<file path="src/rtl/cs_acc_pkg.sv">
`default_nettype none
// ============================================================================
// Module   : cs_acc_pkg
// Brief    : Shared defaults and read-FSM state encoding for cs_accumulator_mc.
// Revision : 1.0 - initial release
// ============================================================================
package cs_acc_pkg;

    localparam int c_DEF_W  = 8;
    localparam int c_DEF_CH = 4;

    typedef logic [1:0] state_t;

    localparam logic [1:0] c_ST_IDLE = 2'd0;
    localparam logic [1:0] c_ST_SNAP = 2'd1;
    localparam logic [1:0] c_ST_OUT  = 2'd2;

endpackage
`default_nettype wire

</file>
<file path="src/rtl/cs_acc_resolve.sv">
`default_nettype none
// ============================================================================
// Module   : cs_acc_resolve
// Brief    : Ripple-carry resolution of a redundant (s, c) pair into {co, sum},
//            where the represented value is s + 2*c.
// Revision : 1.0 - initial release
// ============================================================================
module cs_acc_resolve
    import cs_acc_pkg::*;
#(
    parameter int W = c_DEF_W
) (
    input  logic [W-1:0] s,
    input  logic [W-1:0] c,
    output logic [W-1:0] sum,
    output logic         co
);

    logic [W-1:0] w_b;
    logic [W:0]   w_cy;

    assign w_b     = {c[W-2:0], 1'b0};
    assign w_cy[0] = 1'b0;

    for (genvar i = 0; i < W; i++) begin : g_bit
        assign sum[i]    = s[i] ^ w_b[i] ^ w_cy[i];
        assign w_cy[i+1] = (s[i] & w_b[i]) | (s[i] & w_cy[i]) | (w_b[i] & w_cy[i]);
    end

    // c[W-1] carries weight 2^W, so it folds straight into the top result bit
    assign co = w_cy[W] ^ c[W-1];

endmodule
`default_nettype wire

</file>
<file path="src/rtl/cs_accumulator_mc.sv">
`default_nettype none
// ============================================================================
// Module   : cs_accumulator_mc
// Brief    : Multi-channel carry-save accumulator with a 2-stage handshaked
//            read-out. Optional sticky wrap flags: define OVF_STICKY_EN.
// Revision : 1.0 - initial release
// ============================================================================
module cs_accumulator_mc
    import cs_acc_pkg::*;
#(
    parameter  int W  = c_DEF_W,
    parameter  int CH = c_DEF_CH,
    localparam int CW = $clog2(CH)
) (
    input  logic          clk,
    input  logic          _rst,
    input  logic          in_valid,
    input  logic [CW-1:0] in_ch,
    input  logic [W-1:0]  A,
    input  logic          Ci,
    input  logic          rd_valid,
    output logic          rd_ready,
    input  logic [CW-1:0] rd_ch,
    input  logic          rd_clr,
    output logic          out_valid,
    input  logic          out_ready,
    output logic [W-1:0]  S,
    output logic          Co,
    output logic          ovf
);

    logic [W-1:0]  r_s [CH];
    logic [W-1:0]  r_c [CH];
    state_t        r_state;
    logic          r_live;
    logic [W-1:0]  r_snap_s;
    logic [W-1:0]  r_snap_c;
    logic          r_snap_ovf;
    logic [W-1:0]  r_sum;
    logic          r_co;
    logic          r_ovf;

    logic          w_rd_fire;
    logic          w_rd_hit;
    logic          w_rd_sticky;
    logic [CH-1:0] w_acc_hit;
    logic [CH-1:0] w_clr_hit;
    logic [W-1:0]  w_base_s [CH];
    logic [W-1:0]  w_base_c [CH];
    logic [W-1:0]  w_x      [CH];
    logic [W-1:0]  w_s_nxt  [CH];
    logic [W-1:0]  w_c_nxt  [CH];
    logic [W-1:0]  w_res_sum;
    logic          w_res_co;

    assign rd_ready  = r_live && (r_state == c_ST_IDLE);
    assign out_valid = (r_state == c_ST_OUT);
    assign w_rd_fire = rd_valid && rd_ready;
    assign S         = r_sum;
    assign Co        = r_co;
    assign ovf       = r_ovf;

    if (CH == (1 << CW)) begin : g_rd_full
        assign w_rd_hit = 1'b1;
    end else begin : g_rd_part
        assign w_rd_hit = ({1'b0, rd_ch} < (CW+1)'(CH));
    end

    // A clearing read turns a same-channel accumulate into accumulate-onto-zero
    always_comb begin
        for (int k = 0; k < CH; k++) begin
            w_acc_hit[k] = in_valid && (in_ch == CW'(k));
            w_clr_hit[k] = w_rd_fire && rd_clr && (rd_ch == CW'(k));
            w_base_s[k]  = w_clr_hit[k] ? '0 : r_s[k];
            w_base_c[k]  = w_clr_hit[k] ? '0 : r_c[k];
            w_x[k]       = {w_base_c[k][W-2:0], Ci};
            w_s_nxt[k]   = w_base_s[k] ^ A ^ w_x[k];
            w_c_nxt[k]   = (w_base_s[k] & A) | (w_base_s[k] & w_x[k]) | (A & w_x[k]);
        end
    end

    always_ff @(posedge clk) begin
        if (!_rst) begin
            for (int k = 0; k < CH; k++) begin
                r_s[k] <= '0;
                r_c[k] <= '0;
            end
        end else begin
            for (int k = 0; k < CH; k++) begin
                if (w_acc_hit[k]) begin
                    r_s[k] <= w_s_nxt[k];
                    r_c[k] <= w_c_nxt[k];
                end else if (w_clr_hit[k]) begin
                    r_s[k] <= '0;
                    r_c[k] <= '0;
                end
            end
        end
    end

`ifdef OVF_STICKY_EN
    logic [CH-1:0] r_sticky;

    // Flag a carry landing in the 2^W slot, which the next accumulate discards
    always_ff @(posedge clk) begin
        if (!_rst) begin
            r_sticky <= '0;
        end else begin
            for (int k = 0; k < CH; k++) begin
                r_sticky[k] <= (w_clr_hit[k] ? 1'b0 : r_sticky[k])
                             | (w_acc_hit[k] & w_c_nxt[k][W-1]);
            end
        end
    end

    assign w_rd_sticky = w_rd_hit && r_sticky[rd_ch];
`else
    assign w_rd_sticky = 1'b0;
`endif

    cs_acc_resolve #(
        .W (W)
    ) u_resolve (
        .s   (r_snap_s),
        .c   (r_snap_c),
        .sum (w_res_sum),
        .co  (w_res_co)
    );

    always_ff @(posedge clk) begin
        if (!_rst) begin
            r_state    <= c_ST_IDLE;
            r_live     <= 1'b0;
            r_snap_s   <= '0;
            r_snap_c   <= '0;
            r_snap_ovf <= 1'b0;
            r_sum      <= '0;
            r_co       <= 1'b0;
            r_ovf      <= 1'b0;
        end else begin
            r_live <= 1'b1;
            case (r_state)
                c_ST_IDLE: begin
                    if (w_rd_fire) begin
                        r_state    <= c_ST_SNAP;
                        r_snap_s   <= w_rd_hit ? r_s[rd_ch] : '0;
                        r_snap_c   <= w_rd_hit ? r_c[rd_ch] : '0;
                        r_snap_ovf <= w_rd_sticky;
                    end
                end
                c_ST_SNAP: begin
                    r_state <= c_ST_OUT;
                    r_sum   <= w_res_sum;
                    r_co    <= w_res_co;
                    r_ovf   <= r_snap_ovf;
                end
                c_ST_OUT: begin
                    if (out_ready) begin
                        r_state <= c_ST_IDLE;
                    end
                end
                default: r_state <= c_ST_IDLE;
            endcase
        end
    end

endmodule
`default_nettype wire

</file>
<file path="config.mk">
export PLATFORM = asap7
export DESIGN_NAME = cs_accumulator_mc
export DESIGN_NICKNAME = d
export VERILOG_FILES = /design/src/rtl/cs_acc_pkg.sv /design/src/rtl/cs_acc_resolve.sv /design/src/rtl/cs_accumulator_mc.sv
export SDC_FILE = /design/constraint.sdc
export NUM_CORES = 1
export LEC_CHECK = 0
export ABC_AREA = 1
export BUFFER_PORTS_ARGS = -buffer_cell BUFx4_ASAP7_75t_R
export CAP_MARGIN = 40
export CORE_ASPECT_RATIO = 0.6
export CORE_UTILIZATION = 55
export CORNER = WC
export DETAILED_ROUTE_END_ITERATION = 10
export PLACE_DENSITY = 0.81
export SETUP_SLACK_MARGIN = 2.0
export SYNTH_ARGS = -nofsm -noshare
export SYNTH_HDL_FRONTEND = slang
export SYNTH_SLANG_ARGS = --single-unit
export TNS_END_PERCENT = 10
</file>
<file path="constraint.sdc">
# times in ps, capacitances in fF
create_clock -name clk -period 640 [get_ports clk]
set_input_delay 128 -clock clk [delete_from_list [all_inputs] [get_ports clk]]
set_output_delay 128 -clock clk [all_outputs]
set_load 5 [all_outputs]
</file>
# --- After elaboration in Yosys (flattened, before gate mapping) ---
# Memories as Yosys holds them, arrays and structs flattened. A register that Yosys moved wholly into a read port is not among the register bits.
# Cells that the tools add are included.
classes:
  reduce_logical: 18
  n_eq_ne: 10
  multipliers: 0
  div_mod_pow: 0
  shifts: 0
  muxes: 57
  bitwise_logic: 89
  n_addsub: 0
  n_lt_le_gt_ge: 0
op_table:
  columns: ["cell", "count"]
  rows:
  - ["$mux W8", 20]
  - ["$and A8 B8 Y8", 12]
  - ["$or A8 B8 Y8", 8]
  - ["$xor A8 B8 Y8", 8]
  - ["$mux W1", 30]
  - ["$mux W7", 4]
  - ["$or A1 B1 Y1", 28]
  - ["$and A1 B1 Y1", 19]
  - ["$xor A1 B1 Y1", 14]
  - ["$logic_and A1 B1 Y1", 11]
  - ["$eq A2 B2 Y1 const B", 5]
  - ["$eq A2 B1 Y1 const B", 3]
  - ["$logic_not A2 Y1", 3]
  - ["$pmux W2 S3", 1]
  - ["$mux W2", 2]
  - ["$reduce_and A2 Y1", 2]
  - ["$logic_not A1 Y1", 2]
  - ["$ne A2 B1 Y1 const B", 1]
  - ["$ne A2 B2 Y1 const B", 1]
totals:
  latchBits: 0
  out_inout_bits: 12
  inputBits: 19
  mem_bits_rw: 64
  ff_bits: 12
  n_memories: 2
  rom_bits: 0
mem_list:
  columns: ["memory", "depth", "width", "read_ports", "rd_clocked_by_memory_dff", "write_ports", "line_no", "source"]
  rows:
  - ["r_c", 4, 8, 5, 1, 4, "cs_accumulator_mc.sv:33", "logic [W-1:0] r_c [CH];"]
  - ["r_s", 4, 8, 5, 1, 4, "cs_accumulator_mc.sv:32", "logic [W-1:0] r_s [CH];"]

# --- Logic depth before layout (Yosys ltp) ---
# Gate-level depths: netlist (run 1).
depth:
  word_depth: 20
  mapped_depth: 11

# --- Cells and area by module ---
# A second synthesis (run 1) with hierarchy kept.
hier_totals:
  hier_cells: 669
  area_unflattened_um2: 83.995
modules_own_cells:
  columns: ["module", "seq_area_each_um2", "area_each_um2", "n_inst", "cells_each"]
  rows:
  - ["cs_accumulator_mc", 26.827, 81.779, 1, 648]
  - ["cs_acc_resolve", 0.000, 2.216, 1, 21]

# --- Least setup slack after synthesis (run 1) ---
# No wires, ideal clock.
synth_timing:
  kind: "register to register"
  start: "reg r_snap_c[0] (read register of r_c)"
  end: "reg r_co (netlist: Co)"
  stages_incl_launch_ff: 12
  required_time_ps: 631.5
  n_path_buf: 1
  period_less_slack_ps: 573.6
  t_arrival_ps: 565.1
  setup_slack_ps: 66.4
  path_cell_list: "DFFHQNx1 -> OR2x2 -> FAx1 -> FAx1 -> FAx1 -> INVx1 -> FAx1 -> FAx1 -> FAx1 -> XNOR2x2 -> OA211x2 -> BUFx2"
synth_between:
  elab_chain_cells: 20
  word_cells_on_any_way: 26
  cone_classes: "bitwise (26)"
synth_lines:
  columns: ["element", "line_no", "source"]
  rows:
  - ["from (decl)", "cs_accumulator_mc.sv:37", "logic [W-1:0] r_snap_c;"]
  - ["$and A1 B1 Y1 (*)", "cs_acc_resolve.sv:27", "assign w_cy[i+1] = (s[i] & w_b[i]) | (s[i] & w_cy[i]) | (w_b[i] & w_cy[i]);"]
  - ["$and A1 B1 Y1", "cs_acc_resolve.sv:27", null]
  - ["$or A1 B1 Y1", "cs_acc_resolve.sv:27", null]
  - ["$or A1 B1 Y1 (*)", "cs_acc_resolve.sv:27", null]
  - ["$and A1 B1 Y1", "cs_acc_resolve.sv:27", null]
  - ["$or A1 B1 Y1", "cs_acc_resolve.sv:27", null]
  - ["$or A1 B1 Y1 (*)", "cs_acc_resolve.sv:27", null]
  - ["$and A1 B1 Y1", "cs_acc_resolve.sv:27", null]
  - ["[... 4 more ...]", null, null]
  - ["$or A1 B1 Y1 (*)", "cs_acc_resolve.sv:27", null]
  - ["$and A1 B1 Y1", "cs_acc_resolve.sv:27", null]
  - ["$or A1 B1 Y1", "cs_acc_resolve.sv:27", null]
  - ["$or A1 B1 Y1 (*)", "cs_acc_resolve.sv:27", null]
  - ["$and A1 B1 Y1", "cs_acc_resolve.sv:27", null]
  - ["$or A1 B1 Y1", "cs_acc_resolve.sv:27", null]
  - ["$or A1 B1 Y1 (*)", "cs_acc_resolve.sv:27", null]
  - ["$xor A1 B1 Y1 (*)", "cs_acc_resolve.sv:31", "assign co = w_cy[W] ^ c[W-1];"]
  - ["to (signal assigned)", "cs_accumulator_mc.sv:154", "r_co <= w_res_co;"]
  - ["to (decl)", "cs_accumulator_mc.sv:40", "logic r_co;"]
# Mark *: on every way between the ends. The rest lies on a longest branch, timed or not.
# A chain may end at the register's enable or synchronous reset.

# --- Worst setup path in the final report (run 1) ---
# Same ends and word-level chain as after synthesis.

==> results of run 1 <==
logic make-up (layout without fill, tap and decap cells):
family,count (synthesis),count (layout),share of synthesized area (%)
xor+xnor,16,16,3.08
other cells,1,1,0.0525
flops,92,92,32.2
fa+ha+maj,13,13,3.19
buf+inv,147,164,9.67
simple gates,139,139,15.5
compound gates,255,255,36.3
path summary, 6_finish.rpt:
path	cells after the start	endpoint
worst max-delay path	10	Co$_SDFFE_PN0P_
worst min-delay path	3	r_state[1]$_SDFFE_PN0P_
worst max register to register	10	Co$_SDFFE_PN0P_
worst min register to register	1	r_c[0][7]$_SDFFCE_PP0P_
final cells by class:
| class | count | area, µm² | share of cell area [%] |
|---|---|---|---|
| sequential | 92 | 26.8 | 30.4 |
| inverter | 106 | 4.75 | 5.39 |
| timing repair buffer | 43 | 3.98 | 4.51 |
| clock buffer | 14 | 2.19 | 2.48 |
| tap | 70 | 2.04 | 2.31 |
| clock inverter | 1 | 0.0729 | 0.0826 |
| multi-input combinational | 423 | 48.3 | 54.8 |
| tie | 1 | 0.0437 | 0.0496 |
sequential cells by signal (all words and copies together) (netlist names):
name and flops:
Co 1, S 8, r_c 32, r_live 1, r_s 32, r_snap_c 8, r_snap_s 8, r_state 2
metrics by stage:
stage	power (W)	utilization (%)	hold WS (ps)	setup slack (ps)
finish	0.000295	59.0	73.1	53.6
global route	0.000302	59.0	68.6	37.2
CTS	0.000295	59.0	71.7	54.3
detailed placement	0.000202	57.5	76.3	64.6
global placement	0.000201	57.5	74.5	78.0
floorplan	0.000193	-	71.7	66.4
worst reg2reg max path: stages, from the launching register on:
cell and delay, ps:
DFFHQNx1 103, OR2x2 49, FAx1 48, FAx1 54, FAx1 44, INVx1 29, FAx1 45, FAx1 52
FAx1 47, XNOR2x2 64, OA211x2 48
power by group:
part	total (W)	leakage [nW]	switching, W	internal, W
combinational	0.0000524	784	0.0000314	0.0000202
clock	0.0000990	42.8	0.0000456	0.0000533
sequential	0.000144	239	0.00000399	0.000140
synthesized netlist by cell type, types with 4 or more instances:
cell | count | area (µm²)
DFFHQNx1 | 92 | 26.8
BUFx2 | 34 | 2.48
AND2x2 | 35 | 3.06
AND3x1 | 7 | 0.612
FAx1 | 13 | 2.65
AO22x1 | 5 | 0.656
XOR2x2 | 15 | 2.41
OAI21x1 | 63 | 7.35
OA22x2 | 7 | 1.02
NAND2x1 | 44 | 3.85
AOI21x1 | 46 | 5.37
OAI22x1 | 44 | 6.42
AO221x1 | 5 | 0.729
AOI221x1 | 4 | 0.816
OA211x2 | 16 | 1.87
INVx1 | 102 | 4.46
AO21x1 | 43 | 3.76
NOR2x1 | 39 | 3.41
OA21x2 | 22 | 2.25
per-layer routing:
metal	share of wire (%)	vias to the layer above	GRT usage, %
M3	43	429	18.1
M1	-	2203	-
M6	0	0	0
M7	0	-	0
M5	1.5	0	1.67
M2	40	3177	27.0
M4	15	27	3.65
==> flow_summary.ini, run 1 <==
[run_status]
run_status = finished, final reports clean

[placed_design]
placed_cells = 735
port_buffers = 29
gp_congestion = 0.607
dpl-instance-area_um2 = 86.0
dp.final_hpwl_um = 1390

[sta]
max_slew.worst_pin.slew_ps = 269
tcrit_tclk_final_pct = 91.6
timing.fmax_mhz = 1710
clock_skew_ps = 8.15
finalCriticalPeriod_ps = 586
rsz0062_at_grt = false
timing.slew.headroom_pct = 15.9
finalSetupViolCount = 0
hold_viol_final = 0
final-max-slew-violation-count = 0
final.setup.tns_ps = 0

[cells_and_area]
final_area_um2 = 88.2
nFillCells = 742
area_delta_synth_final_pct = 5.99
layout.nets = 708
layout-drive-gt1-share_pct = 24.3
layout_commonest_cell = INVx1
highest_count_cells_in_the_layout_ignoring_fill_and_taps = INVx1 (102), DFFHQNx1 (92), OAI21x1 (63)
antenna-diode-count = 0
final_cells = 750

[setup_path]
critical_path.cell_chain = OR2x2, FAx1, FAx1, FAx1, INVx1, FAx1, FAx1, FAx1, XNOR2x2, OA211x2
worstPathArrival_ps = 677
kind_of_cell_adding_the_most_delay_to_the_critical_path = adder cells
critical_path.reg2reg.startpoint = r_snap_c[0]$_SDFFE_PN0P_
critical-path-top-cell-by-count = FAx1
worstSetupStartpoint = r_snap_c[0]$_SDFFE_PN0P_
worstSetupStartpointType = flop
setup.worst_path.class = flop to flop
critical_path.endpoint_type = flop
timing.critical_path.slowest_stage_cell = DFFHQNx1
critPathMaxStageDelay_ps = 103
worstPathRequired_ps = 731
critical_path.max_fanout = 3
critical_path_buf_inv_count = 1
rrSetupSlack_ps = 54

[clocking]
cts_made_buffers = 9
clock_tree.htree_level_count = 3
max-clock-path-buffers = 2
post_cts_repair_setup_buffers = 0
tritoncts_num_sinks = 92
clk_latency_ps = 97
cts-hold-fix-buffers = 0
cts_resized = 0
clock_transition_at_the_register_clock_pins_on_the_worst_setup_and_hold_paths_after_cts_ps = 41
cts_tree = done
root_buffer = BUFx4

[floorplan]
core.rowCount = 35
io-pin-count = 31
die_height_um = 11.5
placeableCoreArea_um2 = 150
design.die.area_um2 = 206
initial_core_util_pct = 55.7
dieWidth_um = 17.9

[synthesis]
ys_dominant_reg_cell = DFFHQNx1
postSynthAreaPerCell_um2 = 0.126
yosysWarnings = 1
syn_nets = 695
synth_cell_type_count = 35
syn-cell-area_um2 = 83.3
synth-seq-cells = 92
synth_cells = 663
ys_seq_area_share_pct = 32.2
async_reset_ff_share_pct = 0

[drt]
detail_route.first_pass.iterations = 4
antenna_nets_post_route = 0
drt-wirelength-per-cell_um = 2.29
routed_via_density = 7.78
routed-via-count = 5836
detail_route.iter0.violations = 142
wl_m3_um = 745
post-route-drc-count = 0
detail_route.wirelength_um = 1720
m2_length_um = 684
wl_m4_um = 265

[global_route]
grt_max_degree = 20
combined_global_route_utilization_of_all_metal_layers_pct = 10.3
grt_pass1_wl_um = 2710
grt-ovfl-total = 0
first_global_vias = 5285

[worst_hold_path]
hold_path.startpoint = out_ready
timing.hold.worst.class = primary input to flop

[pwr]
worst_ir_drop_vdd_v = 0.00138
leakagePower_nw = 1070
p_per_area_nw_per_um2 = 3350

[run]
max_cap_viol_count = 0
No activity file was read; power rests on OpenSTA's default activity.
==> inputs of run 2 (changes only) <==
CELL_PAD_IN_SITES_DETAIL_PLACEMENT = 1   (was unset)
CELL_PAD_IN_SITES_GLOBAL_PLACEMENT = 2   (was unset)
CORE_UTILIZATION = 41   (was 55)
CTS_CLUSTER_DIAMETER = 5   (was unset)
PLACE_DENSITY = 0.88   (was 0.81)
==> run 2 against run 1 <==
  * Highest routed layer unchanged
  * Combinational power is 2% higher
  * Sequential power about the same
  * Die area rose by 29%
  * Critical endpoint unchanged
  * Critical path type unchanged
==> flow_summary.ini, run 2 (synthesis results as in run 1) <==
[run_status]
run_status = finished, final reports clean

[sta]
final.setup.tns_ps = 0
clock_skew_ps = 7.28
tcrit_tclk_final_pct = 90.7
timing.slew.headroom_pct = 15.5
rsz0062_at_grt = false
finalCriticalPeriod_ps = 581
max_slew.worst_pin.slew_ps = 270
finalSetupViolCount = 0
final-max-slew-violation-count = 0
hold_viol_final = 0
timing.fmax_mhz = 1720

[cells_and_area]
highest_count_cells_in_the_layout_ignoring_fill_and_taps = INVx1 (102), DFFHQNx1 (92), OAI21x1 (63)
layout.nets = 709
multi_input_area_um2 = 48.3
antenna-diode-count = 0
ff_latch_area_um2 = 26.8
reg_top3 = r_c: 32 flops, r_s: 32 flops
nFillCells = 1243
area_delta_synth_final_pct = 6.22
final_area_um2 = 88.4
layout-drive-gt1-share_pct = 24.5
layout_commonest_cell = INVx1

[pwr]
netSwitchingFraction_pct = 28.5
part_of_the_total_power_dissipated_in_sequential_elements_pct = 49.6
clkPwrFrac_pct = 32.1
power.net_switching_w = 0.0000825
share_comb_of_total_power_pct = 18.3
worst_ir_drop_vdd_v = 0.000988
internal-power_w = 0.000206
leakagePower_nw = 1060
p_per_area_nw_per_um2 = 3280

[setup_path]
timing.critical_path.slowest_stage_cell = DFFHQNx1
critical_path.endpoint_type = flop
critical-path-top-cell-by-count = FAx1
critPathMaxStageDelay_ps = 102
critical_path.max_fanout = 3
critical_path_buf_inv_count = 1
worstPathArrival_ps = 676
worstSetupStartpointType = flop
critical_path.cell_chain = OR2x2, FAx1, FAx1, FAx1, INVx1, FAx1, FAx1, FAx1, XNOR2x2, OA211x2
kind_of_cell_adding_the_most_delay_to_the_critical_path = adder cells
setup.worst_path.class = flop to flop
worstPathRequired_ps = 735
rrSetupSlack_ps = 59

[global_route]
grt_pass1_wl_um = 3070
combined_global_route_utilization_of_all_metal_layers_pct = 9.50
first_global_vias = 5579
grt-ovfl-total = 0
grt_max_degree = 20

[placed_design]
port_buffers = 29
dpl-instance-area_um2 = 86.3
dp.final_hpwl_um = 1580
gp_congestion = 0.585

[floorplan]
io-pin-count = 31
initial_core_util_pct = 42.0
dieWidth_um = 20.4
design.die.area_um2 = 266
core.rowCount = 40
die_height_um = 13.0
placeableCoreArea_um2 = 198

[drt]
detail_route.wirelength_um = 1970
routed-via-count = 5809
wl_m3_um = 829
antenna_nets_post_route = 0
wl_m4_um = 230
drt-wirelength-per-cell_um = 2.59
detail_route.iter0.violations = 99
routed_via_density = 7.62
detail_route.first_pass.iterations = 4
m2_length_um = 885
post-route-drc-count = 0
highest-signal-layer = M5

[clocking]
cts_tree = done
root_buffer = BUFx4
tritoncts_num_sinks = 92
clock_tree.htree_level_count = 3
clk_latency_ps = 99
cts_made_buffers = 9
clock_transition_at_the_register_clock_pins_on_the_worst_setup_and_hold_paths_after_cts_ps = 42
post_cts_repair_setup_buffers = 0
max-clock-path-buffers = 2
cts-hold-fix-buffers = 0
cts_resized = 0

[run]
max_cap_viol_count = 0

[worst_hold_path]
timing.hold.worst.class = primary input to flop
run 2: changes by cell type in the layout (fill, tap and decap cells not counted):
cell    before  now
BUFx10       1    2
BUFx2       15   18
BUFx24       2    1
BUFx4f       1    0
INVx3        2    1
INVx5        1    2
run 2: per-stage QoR:
stage,utilization (%),hold WS [ps],setup slack (ps),instances,power (W)
6_report,44.6,70.0,59.2,762,0.000290
5_1_grt,44.6,62.3,37.2,762,0.000298
4_1_cts,44.6,65.7,49.5,762,0.000291
3_5_place_dp,43.5,75.1,55.5,746,0.000203
3_3_place_gp,43.5,75.1,73.9,746,0.000202
2_1_floorplan,-,71.7,66.4,663,0.000193
run 2: power by group through the flow:
| stage | Clock [W] | Combinational (W) | Sequential [W] |
|---|---|---|---|
| after floorplan | 0 | 0.0000441 | 0.000149 |
| after global placement | 0 | 0.0000522 | 0.000150 |
| after detailed placement | 0 | 0.0000531 | 0.000150 |
| after CTS | 0.0000940 | 0.0000533 | 0.000144 |
| after global routing | 0.0000981 | 0.0000560 | 0.000144 |
| final | 0.0000930 | 0.0000532 | 0.000144 |
run 2: final cells by class:
class	count	share of cell area, %
tap	80	2.64
timing repair buffer	44	4.58
tie	1	0.0495
inverter	106	5.38
sequential	92	30.3
multi-input combinational	423	54.7
clock buffer	15	2.24
clock inverter	1	0.115
run 2: final timing paths:
check | start | to | cells past startpoint
hold reg to reg | r_c[0][7]$_SDFFCE_PP0P_ | r_c[0][7]$_SDFFCE_PP0P_ | 1
setup reg to reg | r_snap_c[0]$_SDFFE_PN0P_ | Co$_SDFFE_PN0P_ | 10
hold / removal | out_ready | r_state[1]$_SDFFE_PN0P_ | 3
setup / recovery | r_snap_c[0]$_SDFFE_PN0P_ | Co$_SDFFE_PN0P_ | 10
run 2: tightest hold or removal path, cell delays in order:
cell and delay [ps]:
BUFx4 27, OR3x1 25, AOI21x1 14
run 2: metal layers:
layer | vias to the layer above | GRT usage, %
M7 | - | 0
M4 | 28 | 4.03
M3 | 320 | 16.3
M1 | 2205 | -
M6 | 0 | 0
M2 | 3256 | 24.7
M5 | 0 | 1.56
==> inputs of run 3 (changes only) <==
CORE_UTILIZATION = 37   (was 41)
PLACE_DENSITY = 0.84   (was 0.88)
SYNTH_HIERARCHICAL = 1   (was unset)
SYNTH_MINIMUM_KEEP_SIZE = 0   (was unset)
clock period = 477 ps   (was 640 ps; I/O delays follow)
==> run 3 against run 2 <==
  * The flow now finishes with violations (negative setup slack)
  * Area after synthesis rose by 0.89%
  * Core utilization fell by 3.0 points
  * Non-clock buffer count rose by 23
  * Critical path depth rose by 2
  * Hold slack got worse by 36 ps
  * Power rose by 38%
  * Routed wire length fell by 2.0%
  * Clock power rose by 45%
  * Global-route usage fell by 1.2 points
  * Sequential cell count did not move
  * Final area rose by 3.4%
  * Critical path type unchanged
  * Critical endpoint is now S[7]$_SDFFE_PN0P_
  * Largest cell class unchanged
  * Largest power group unchanged
==> flow_summary.ini, run 3 <==
[placed_design]
port_buffers = 29
dp.final_hpwl_um = 1560
setup_ws_pre_cts_ps = -74.7
gp_congestion = 0.597

[drt]
routed_via_density = 7.46
detail_route.first_pass.iterations = 4
antenna_nets_post_route = 0
detail_route.iter0.violations = 130
detail_route.wirelength_um = 1930
post-route-drc-count = 0
routed-via-count = 5926
drt-wirelength-per-cell_um = 2.44

[cells_and_area]
multi_input_area_um2 = 48.1
reg_top3 = r_c: 32 flops, r_s: 32 flops
antenna-diode-count = 0
layout_commonest_cell = INVx1
nFillCells = 1355
layout.nets = 738
ff_latch_area_um2 = 26.8
highest_count_cells_in_the_layout_ignoring_fill_and_taps = INVx1 (114), DFFHQNx1 (92), NOR2x1 (49)
layout-drive-gt1-share_pct = 28.2
area_delta_synth_final_pct = 8.87

[sta]
clock_skew_ps = 6.81
final.setup.tns_ps = -168
postLayoutSetupSlackWorst_ps = -70.3
finalCriticalPeriod_ps = 547
final-max-slew-violation-count = 0
max_slew.worst_pin.slew_ps = 169
hold_viol_final = 0
timing.slew.headroom_pct = 47.2
tcrit_tclk_final_pct = 115
rsz0062_at_grt = true
timing.fmax_mhz = 1830
finalSetupViolCount = 3

[synthesis]
synth.largest_area_cell = DFFHQNx1
syn-cell-area_um2 = 84.0
syn_nets = 702
postSynthAreaPerCell_um2 = 0.126
synth-seq-cells = 92
synth_top_cells_by_count = INVx1 (117), DFFHQNx1 (92), NOR2x1 (49)
yosys-top-cells-area = DFFHQNx1 (32%), OAI22x1 (8.3%), OAI21x1 (6.4%)
ys_seq_area_share_pct = 31.9
async_reset_ff_share_pct = 0
synth_cell_type_count = 32
cell_with_the_most_instances_after_synthesis = INVx1
ys_dominant_reg_cell = DFFHQNx1
synth_largest_type_area_fraction_pct = 31.9
yosysWarnings = 33
synth_cells = 669

[setup_path]
reg2regPathDepth = 12
worstPathRequired_ps = 556
critical_path.cell_chain = INVx1, NAND2x1, FAx1, FAx1, INVx1, FAx1, INVx1, FAx1, INVx1, FAx1, FAx1, OA211x2
setup.worst_path.class = flop to flop
timing.critical_path.slowest_stage_cell = DFFHQNx1
critPathMaxStageDelay_ps = 82
worstSetupStartpointType = flop
critical_path.endpoint_type = flop
worstPathArrival_ps = 626
critical_path.max_fanout = 2
critical-path-top-cell-by-count = FAx1

[floorplan]
initial_core_util_pct = 38.2
io-pin-count = 31
die_height_um = 13.7
design.die.area_um2 = 293
dieWidth_um = 21.5
placeableCoreArea_um2 = 220
core.rowCount = 42

[run_status]
run_status = complete, but fails checks
failed_checks = negative setup slack

[global_route]
grt_pass1_wl_um = 3000
grt-ovfl-total = 0
grt_max_degree = 31
first_global_vias = 5557
combined_global_route_utilization_of_all_metal_layers_pct = 8.29

[clocking]
max-clock-path-buffers = 2
root_buffer = BUFx4
tritoncts_num_sinks = 92
post_cts_repair_setup_buffers = 0
clk_latency_ps = 99
cts_made_buffers = 9
cts_tree = done
clock_transition_at_the_register_clock_pins_on_the_worst_setup_and_hold_paths_after_cts_ps = 44
clock_tree.htree_level_count = 3

[worst_hold_path]
timing.hold.worst.class = primary input to flop
worstHoldPathCells = 2

[pwr]
leakagePower_nw = 1140
worst_ir_drop_vdd_v = 0.00163
p_per_area_nw_per_um2 = 4390

[run]
max_cap_viol_count = 0
[run 3: changes by cell type in the layout (fill, tap and decap cells not counted), sizes merged, moves of 5 or more]
cell,before,now
AND2,35,29
AO21,43,33
AOI21,46,36
BUF,59,79
INV,107,123
NOR2,42,59
OA21,22,27
OA22,7,17
OAI21,63,46
OR3,3,8
[run 3: per-layer routing]
layer  vias up  track usage, %  wire, µm
M7           -               0         0
M6           0               0         0
M5           0            1.54        31
M4          35            2.06       140
M3         262            14.5       832
M2        3381            22.3       929
M1        2248               -         -
[run 3: cells by family (layout without fill, tap and decap cells)]
kind of cell	after synthesis	after routing	share of synthesized area, %
AO/OA/AOI/OAI	234	234	34.1
buffers and inverters	162	203	10.8
XOR/XNOR	13	13	2.52
adder cells (fa/ha/maj)	14	14	3.40
other	1	1	0.0521
flip-flops	92	92	31.9
AND/OR/NAND/NOR	153	153	17.2
[run 3: worst paths after layout]
path / startpoint / end / slack, ps
setup / recovery: r_snap_c[0]$_SDFFE_PN0P_ / S[7]$_SDFFE_PN0P_ / -70
hold / removal: rd_valid / r_state[0]$_SDFFE_PN0P_ / 34
setup reg to reg: r_snap_c[0]$_SDFFE_PN0P_ / S[7]$_SDFFE_PN0P_ / -70
hold reg to reg: r_c[2][7]$_SDFFCE_PP0P_ / r_c[2][7]$_SDFFCE_PP0P_ / 79
[run 3: final cells by class]
class                   count  area share, %
clock buffers              12           2.09
clock inverters             4          0.654
inverters                 120           5.84
multi-input cells         414           52.6
flip-flops and latches     92           29.3
well taps                  84           2.68
tie cells                   1         0.0478
repair buffers             67           6.79
[run 3: worst max-delay path: cells and delay by family (launching register included)]
family	cells	cell delay, ps
buf+inv	4	102
compound gates	1	49
fa+ha+maj	6	270
flops	1	82
simple gates	1	24
[run 3: through the flow]
step / instance area (µm²) / hold WS (ps) / std cells / util (%) / power [W]
floorplan: 84.0 / 74.9 / 669 / - / 0.000259
global placement: 88.6 / 78.6 / 778 / 40.3 / 0.000272
detailed placement: 88.6 / 79.9 / 778 / 40.3 / 0.000274
CTS: 91.1 / 30.0 / 794 / 41.5 / 0.000403
global route: 91.4 / 26.1 / 794 / 41.6 / 0.000413
finish: 91.4 / 34.3 / 794 / 41.6 / 0.000401
[run 3: report_power, final]
group	internal (W)	switching (W)
combinational	0.0000296	0.0000435
clock	0.0000667	0.0000683
sequential	0.000187	0.00000509
total	0.000283	0.000117
[run 3: what timing repair did]
item                                    in CTS  in global routing
cloned                                       0                  0
pin swaps                                    2                  3
hold buffers                                 0                  0
resized for setup                            1                 13
endpoints found under the setup margin      11                 28
